==> src/rtl/window_pointer_unit.sv <==
// window_pointer_unit: owns the SPARC V8 current window pointer (CWP) and
// window invalid mask (WIM). It executes SAVE, RESTORE, RETT, trap entry and
// WRPSR/WRWIM, checks WIM on every SAVE/RESTORE/RETT window move, and raises
// window overflow/underflow requests to the trap controller through a
// req/ack handshake.
//
// Ports:
//   clk, reset_n        clock and asynchronous active-low reset
//   save/restore/rett   window-moving instructions (WIM checked)
//   trap_entry          external trap taken: CWP-1 without a WIM check
//   wr_psr_en/_cwp      WRPSR load of CWP
//   wr_wim_en/_data     WRWIM load of WIM (accepted in every state)
//   trap_ack            trap controller accepts the pending window trap
//   cwp, wim            registered window pointer and invalid mask
//   trap_req/trap_type  pending window trap; type 0 = overflow, 1 = underflow
//   busy                window trap pending; window commands are ignored
module window_pointer_unit #(
   parameter int unsigned NWINDOWS = 4,
   parameter int unsigned CWP_W    = 2
) (
   input  logic                clk,
   input  logic                reset_n,
   input  logic                save,
   input  logic                restore,
   input  logic                rett,
   input  logic                trap_entry,
   input  logic                wr_psr_en,
   input  logic [CWP_W-1:0]    wr_psr_cwp,
   input  logic                wr_wim_en,
   input  logic [NWINDOWS-1:0] wr_wim_data,
   input  logic                trap_ack,
   output logic [CWP_W-1:0]    cwp,
   output logic [NWINDOWS-1:0] wim,
   output logic                trap_req,
   output logic                trap_type,
   output logic                busy
);

   typedef enum logic {
      IDLE      = 1'b0,
      TRAP_PEND = 1'b1
   } state_t;

   state_t           state;
   logic [CWP_W-1:0] cwp_dec;
   logic [CWP_W-1:0] cwp_inc;

   // Neighbour windows; NWINDOWS == 2**CWP_W so the natural wrap is modulo NWINDOWS.
   assign cwp_dec = cwp - CWP_W'(1);
   assign cwp_inc = cwp + CWP_W'(1);

   // Window state machine; the WIM check always uses the registered wim.
   always_ff @(posedge clk or negedge reset_n) begin
      if (!reset_n) begin
         state     <= IDLE;
         cwp       <= '0;
         wim       <= '0;
         trap_req  <= 1'b0;
         trap_type <= 1'b0;
         busy      <= 1'b0;
      end else begin
         if (wr_wim_en) begin
            wim <= wr_wim_data;
         end

         case (state)
            IDLE: begin
               if (trap_entry) begin
                  cwp <= cwp_dec;
               end else if (wr_psr_en) begin
                  cwp <= wr_psr_cwp;
               end else if (rett || restore) begin
                  if (wim[cwp_inc]) begin
                     state     <= TRAP_PEND;
                     trap_req  <= 1'b1;
                     busy      <= 1'b1;
                     trap_type <= 1'b1;
                  end else begin
                     cwp <= cwp_inc;
                  end
               end else if (save) begin
                  if (wim[cwp_dec]) begin
                     state     <= TRAP_PEND;
                     trap_req  <= 1'b1;
                     busy      <= 1'b1;
                     trap_type <= 1'b0;
                  end else begin
                     cwp <= cwp_dec;
                  end
               end
            end

            TRAP_PEND: begin
               // Acceptance performs the trap-entry decrement.
               if (trap_ack) begin
                  state    <= IDLE;
                  cwp      <= cwp_dec;
                  trap_req <= 1'b0;
                  busy     <= 1'b0;
               end
            end

            default: begin
               state <= IDLE;
            end
         endcase
      end
   end

endmodule

==> config.mk <==
export PLATFORM = asap7
export DESIGN_NAME = window_pointer_unit
export DESIGN_NICKNAME = d
export VERILOG_FILES = /design/src/rtl/window_pointer_unit.sv
export SDC_FILE = /design/constraint.sdc
export NUM_CORES = 1
export LEC_CHECK = 0
export ABC_CLOCK_PERIOD_IN_PS = 150
export BUFFER_PORTS_ARGS = -buffer_cell BUFx2_ASAP7_75t_R
export CORE_AREA = 2 2 6.7 6.9
export CORNER = BC
export DETAILED_ROUTE_END_ITERATION = 8
export DIE_AREA = 0 0 8.7 8.9
export PLACE_DENSITY = 0.81
export SKIP_CTS_REPAIR_TIMING = 1
export SYNTH_ARGS = -nofsm -noshare
export SYNTH_HDL_FRONTEND = slang
export SYNTH_SLANG_ARGS = --single-unit
==> constraint.sdc <==
# times in ps, capacitances in fF
create_clock -name clk -period 150 [get_ports clk]
set_clock_uncertainty 5 [all_clocks]
set_input_delay 15 -clock clk [delete_from_list [all_inputs] [get_ports clk]]
set_output_delay 15 -clock clk [all_outputs]
set_load 10 [all_outputs]
# [Yosys cells after proc, flatten, opt, wreduce, memory -nomap -nowiden]
# Index checks and enable logic that the tools add are counted.
[classes] reduce_logical=6 bitwise=3 muxes=31 n_lt_le_gt_ge=2 add_sub_neg=2 n_eq_ne=10
[op_table] operator="$mux 1" count=19
[op_table] operator="$ne 5x5->1 const B" count=3
[op_table] operator="$mux 2" count=7
[op_table] operator="$reduce_and 6->1" count=2
[op_table] operator="$ne 3x3->1 const B" count=3
[op_table] operator="$lt 2x3->1 const B" count=2
[op_table] operator="$ne 2x2->1 const B" count=3
[op_table] operator="$bmux 1 s2" count=2
[op_table] operator="$pmux 1 s2" count=2
[op_table] operator="$pmux 2 s2" count=1
[op_table] operator="$reduce_and 4->1" count=1
[op_table] operator="$reduce_bool 2->1" count=2
[op_table] operator="$not 1->1" count=3
[op_table] operator="$add 2x1->2 const B" count=1
[op_table] operator="$ne 2x1->1 const B" count=1
[op_table] operator="$sub 2x1->2 const B" count=1
[op_table] operator="$logic_or 1x1->1" count=1
[word_totals] register_bits=9 output_inout_bits=9 input_bits=15 elab_cells=59

# [Longest topological paths before layout]
[logic_depth] ltp_word=9 ltp_mapped=6 depth_no_buf=5

# [Worst setup path before layout]
# No wires, ideal clock.
[synth_path] path_kind="register to register" start="reg wim[0]" end="reg cwp[1]" n_path_buf=0 period_less_slack_ps=196.2 slack_ps=-46.2 path_stages_with_launch=6 setup_time_ps=15.5 arrival_ps=175.8 t_required_ps=129.5 path_cell_list="DFFASRHQNx1 -> INVx1 -> OA211x2 -> OR4x1 -> AO21x1 -> AOI211x1"
[synth_via] elab_chain_cells=4 elab_cells_between_ends=7 cone_classes="2 x eq/ne; 4 x mux; 1 x reduce/logical"
[synth_lines] element="start, declared" line="33" rtl="output logic [NWINDOWS-1:0] wim,"
[synth_lines] element="start signal, assigned" line="63" rtl="wim <= wr_wim_data;"
[synth_lines] element="$bmux 1 s2, on equally long branches" line="73, 82"
[synth_lines] element="$mux 1, on equally long branches" line="73, 82"
[synth_lines] element="$ne 5x5->1 (no line)"
[synth_lines] element="$reduce_and 4->1 (no line) (*)"
[synth_lines] element="end signal, assigned" line="69" rtl="cwp <= cwp_dec;"
[synth_lines] element="end signal, assigned" line="71" rtl="cwp <= wr_psr_cwp;"
[synth_lines] element="end signal, assigned" line="79" rtl="cwp <= cwp_inc;"
[synth_lines] element="end, declared" line="32" rtl="output logic [CWP_W-1:0] cwp,"
# Every way passes the cells marked *; elsewhere a longest branch is shown, timed or not. The select of a mux whose other input is x is not followed.
# A chain may end at the register's enable or synchronous reset.

# [Worst setup path in the final report]
[layout_path] start="reg cwp[0]" end="reg cwp[1]"
[layout_via] elab_chain_cells=7 elab_cells_between_ends=17 cone_classes="2 x add/sub; 2 x eq/ne; 12 x mux; 1 x reduce/logical"
[layout_lines] element="$sub 2x1->2" line="49" rtl="assign cwp_dec = cwp - CWP_W'(1);"
[layout_lines] element="$mux 2" line="82" rtl="if (wim[cwp_dec]) begin"
[layout_lines] element="$mux 2" line="81" rtl="end else if (save) begin"
[layout_lines] element="$mux 2" line="72" rtl="end else if (rett || restore) begin"
[layout_lines] element="$mux 2" line="70" rtl="end else if (wr_psr_en) begin"
[layout_lines] element="$mux 2" line="68" rtl="if (trap_entry) begin"
[layout_lines] element="$pmux 2 s2" line="66" rtl="case (state)"
# Parallel ways exist; a longest one is shown, timed or not. The select of a mux whose other input is x is not followed.

==> results.md <==
- Setup repair after global routing could not meet its margin everywhere.
- The area of the die is ~77 um^2.
- After clock tree synthesis, the clock-pin slew on the worst setup and hold paths is between 10 and 15 ps.
- In this run the critical register-to-register path is captured at cwp[1].
- The share of synthesized area in the top cell type comes to 0.3622.
- The effective utilization at floorplan is 0.4419.
- In the final layout, the share of cells above drive strength 1 is 0.5082.
- The net count reported at finish is roughly 140.
- The leading cell type in the layout, fill and taps excluded is BUFx2_ASAP7_75t_R.
- The worst hold path belongs to the class primary input to flop.
- The clock root buffer is BUFx2_ASAP7_75t_R.
- The flow ran to the end, but the final reports show violations.
- 24 I/O pins were placed.
- The clock period minus worst slack is 180.3 ps.
- The per-instance average area after synthesis is 0.1308 um^2.
- For hold timing, the worst endpoint is busy.
- Setup violations remaining at the end of the flow were counted as 5.
- The library cells used most frequently in the layout, excluding fill and tap cells, are BUFx2_ASAP7_75t_R (32), BUFx3_ASAP7_75t_R (11), AO21x1_ASAP7_75t_R (10).
- In the routed design, unresolved DRC markers number 0.
- In this run the deepest clock path goes through 2 buffers.
- The critical path goes through BUFx6f, NAND2x1, OA211x2, OR4x1, AO21x1, AOI211x1.
- The post-synthesis sequential area ratio is 0.3622.
- The total leakage power is slightly above 7 nW.
- The biggest cell delay along the critical path is 44 ps.
- The number of global-route vias before repair is 743.
- The area of the mapped netlist is about 9.4 um^2.
- The endpoint type of the worst setup path is a flop.
- The floorplan core area is ~21 um^2.
- STA puts the critical path data required time at about 160 ps.
- Registers take around 3.4 um^2.
- Max-cap violations in this run came to 0.
- The count of port buffers added during placement is 23.
- The worst reg2reg path depth is 6.
- The HPWL reported at the end of detailed placement is about 180 um.
- Once layout is complete, the utilization of the core stands at 0.6662.
- The class of the most critical setup path is flop to flop.
- In the finished design, the share of the clock period the worst path needs comes to 1.202.
- The total via count in the routed design is between 800 and 900.
- For this design, the sink count on the clock tree is 9.
- The number of flip-flops and latches in the synthesized netlist is 9.
- Based on the critical path, the design can be clocked at up to roughly 5500 MHz.
- The die is 8.700 um wide.
- The number of iterations in the first detailed-routing pass is 2.
- Dividing the detail-routed via count by the number of cells gives around 5.3.
- The residual antenna-violating net count after detailed routing is 0.
- The leading area contributor after synthesis is DFFASRHQNx1_ASAP7_75t_R.
- Global routing finished with a remaining overflow of 0.
- The maximum number of pins on one net before global-route repair is 12.
- For this run, the total global-route usage over all layers was measured as 0.03340.
- The worst hold path depth is 3.
- At the pin with the least slew margin, the transition time is 38.14 ps.
- 0 antenna diodes ended up in the layout.
- Along the worst path, the maximum fanout reaches 11.
- Setup slack on the worst reg-to-reg path comes out at -30 ps.
- The power density over the cells is between 40,000 and 50,000 nW/um^2.
- Data arrives at the worst endpoint at 189 ps.
- The start point of the worst hold path is trap_ack.
- For this run, the number of Yosys warnings is 1.
- The area taken by multi-input logic gates is ~4.9 um^2.
- The initial DRC count is 16.
- The post-route worst hold slack is ~0.96 ps.
- The final estimated routing congestion in global placement is between 0.5 and 0.6.
- In this run the critical register-to-register path is launched from cwp[0].
- The worst vdd rail ir drop is roughly 17 mV.
- The synthesized instance count is 72.
- The wire length of the first global-routing pass is between 300 and 400 um.
- In this run, CTS created clock tree buffers numbering 3.
- The count of pins over their slew limit was 0.
- Measured along the y axis, the die boundary spans 8.900 um.
- The clock tree from TritonCTS is done.
- The critical path startpoint category is a flop.
- The highest-delay cell along the critical path is DFFASRHQNx1_ASAP7_75t_R.
- The layout filler cell count is between 100 and 150.
- In this run the number of H-tree levels came out at 1.
- After synthesis, the netlist uses 24 different library cells.
- Measured against its own limit, the worst slew margin works out to 0.8808.
- In the post-synthesis netlist, the biggest area contributors are DFFASRHQNx1_ASAP7_75t_R (36%), AO21x1_ASAP7_75t_R (9.3%), INVx1_ASAP7_75t_R (6.0%).
- The routed length per placed instance is around 1.4 um.
- The count of final hold-check violations is 0.
- The total wirelength of the detailed-routed design is roughly 220 um.
- The relative area change from synthesis to final layout is 50.77%.
- The insertion delay to the later sink of the worst-skew pair is roughly 29 ps.
- The final reports fail on setup timing.
- The floorplan has 17 rows.
- In the post-route analysis, the smallest setup slack over all paths is -30.30 ps.
-- registers in the layout, summed over array words and instances, names as in the netlist --
register,count
wim,4
cwp,2
busy,1
state,1
trap_type,1
-- where the power goes --
| group | switching, W | internal, W | total [W] |
|---|---|---|---|
| clock network | 0.0000324 | 0.0000353 | 0.0000677 |
| logic | 0.000253 | 0.000199 | 0.000453 |
| registers | 0.0000226 | 0.000119 | 0.000142 |
-- critical path: cells and delay by family, from the launching register on --
| family | cells | cell delay [ps] |
|---|---|---|
| buffers and inverters | 1 | 19 |
| AND/OR/NAND/NOR | 2 | 33 |
| flip-flops | 1 | 44 |
| AO/OA/AOI/OAI | 3 | 61 |
-- through the flow --
step                std cells  total power, W  setup slack (ps)  cell area, um^2  setup TNS (ps)
floorplan                  80       0.0004889            -29.74            9.914          -91.85
detailed placement        143       0.0005696            -23.58            13.19          -92.85
finish                    156       0.0006620            -30.30            14.20          -120.6
global route              156       0.0006824            -34.84            14.20          -141.0
CTS                       147       0.0006359            -25.65            13.49          -103.3
global placement          143       0.0005628            -19.04            13.19          -79.90
-- cells by family (layout without fill, tap and decap cells) --
kind of cell / Yosys count / in the layout / synth area share
buffers and inverters: 18 / 60 / 0.1146
AOI/OAI and AO/OA: 23 / 23 / 0.2941
and+or+nand+nor: 19 / 19 / 0.1904
xor gates and xnor gates: 2 / 2 / 0.03406
other: 1 / 9 / 0.004644
DFF: 9 / 9 / 0.3622
-- per-layer routing --
metal,up-vias,wire length (um),part of all wire,track usage
M1,333,-,-,-
M3,38,114,0.51,0.06600
M7,-,0,0,0
M4,9,23,0.10,0.02343
M2,449,78,0.35,0.06315
M6,0,0,0,0
M5,0,5,0.023,0.01024
-- layout make-up --
cell class                 instances  share of cell area
multi-input combinational         44              0.3439
timing repair buffer              42              0.2423
sequential                         9              0.2402
tap                               34             0.06982
inverter                          14             0.05544
tie                                9             0.02772
clock buffer                       4             0.02053
-- worst max-delay path by stage --
stage / depth (start not counted) / startpoint / to / slack (ps)
floorplan: 5 / wim[0] / cwp[1] / -30
global placement: 6 / cwp[0] / cwp[1] / -19
detailed placement: 6 / cwp[1] / cwp[1] / -24
CTS: 6 / cwp[1] / cwp[1] / -26
global route: 6 / cwp[0] / cwp[1] / -35
finish: 6 / cwp[0] / cwp[1] / -30
-- synth_stat cells --
cell type and number:
AO21x1_ASAP7_75t_R 10, OA31x2_ASAP7_75t_R 1, AO32x1_ASAP7_75t_R 1, AND4x1_ASAP7_75t_R 1
OR4x1_ASAP7_75t_R 3, BUFx2_ASAP7_75t_R 2, OR2x2_ASAP7_75t_R 2, NAND2x1_ASAP7_75t_R 2
AND3x1_ASAP7_75t_R 3, XNOR2x2_ASAP7_75t_R 2, NOR3x1_ASAP7_75t_R 1, BUFx4f_ASAP7_75t_R 1
NOR2x1_ASAP7_75t_R 6, OA211x2_ASAP7_75t_R 3, AO31x2_ASAP7_75t_R 1, AOI211x1_ASAP7_75t_R 3
OR3x1_ASAP7_75t_R 1, INVx1_ASAP7_75t_R 13, AOI21x1_ASAP7_75t_R 3, BUFx6f_ASAP7_75t_R 1
DFFASRHQNx1_ASAP7_75t_R 9, TIEHIx1_ASAP7_75t_R 1, INVx5_ASAP7_75t_R 1, OA21x2_ASAP7_75t_R 1
(Power assumes the default switching activity.)
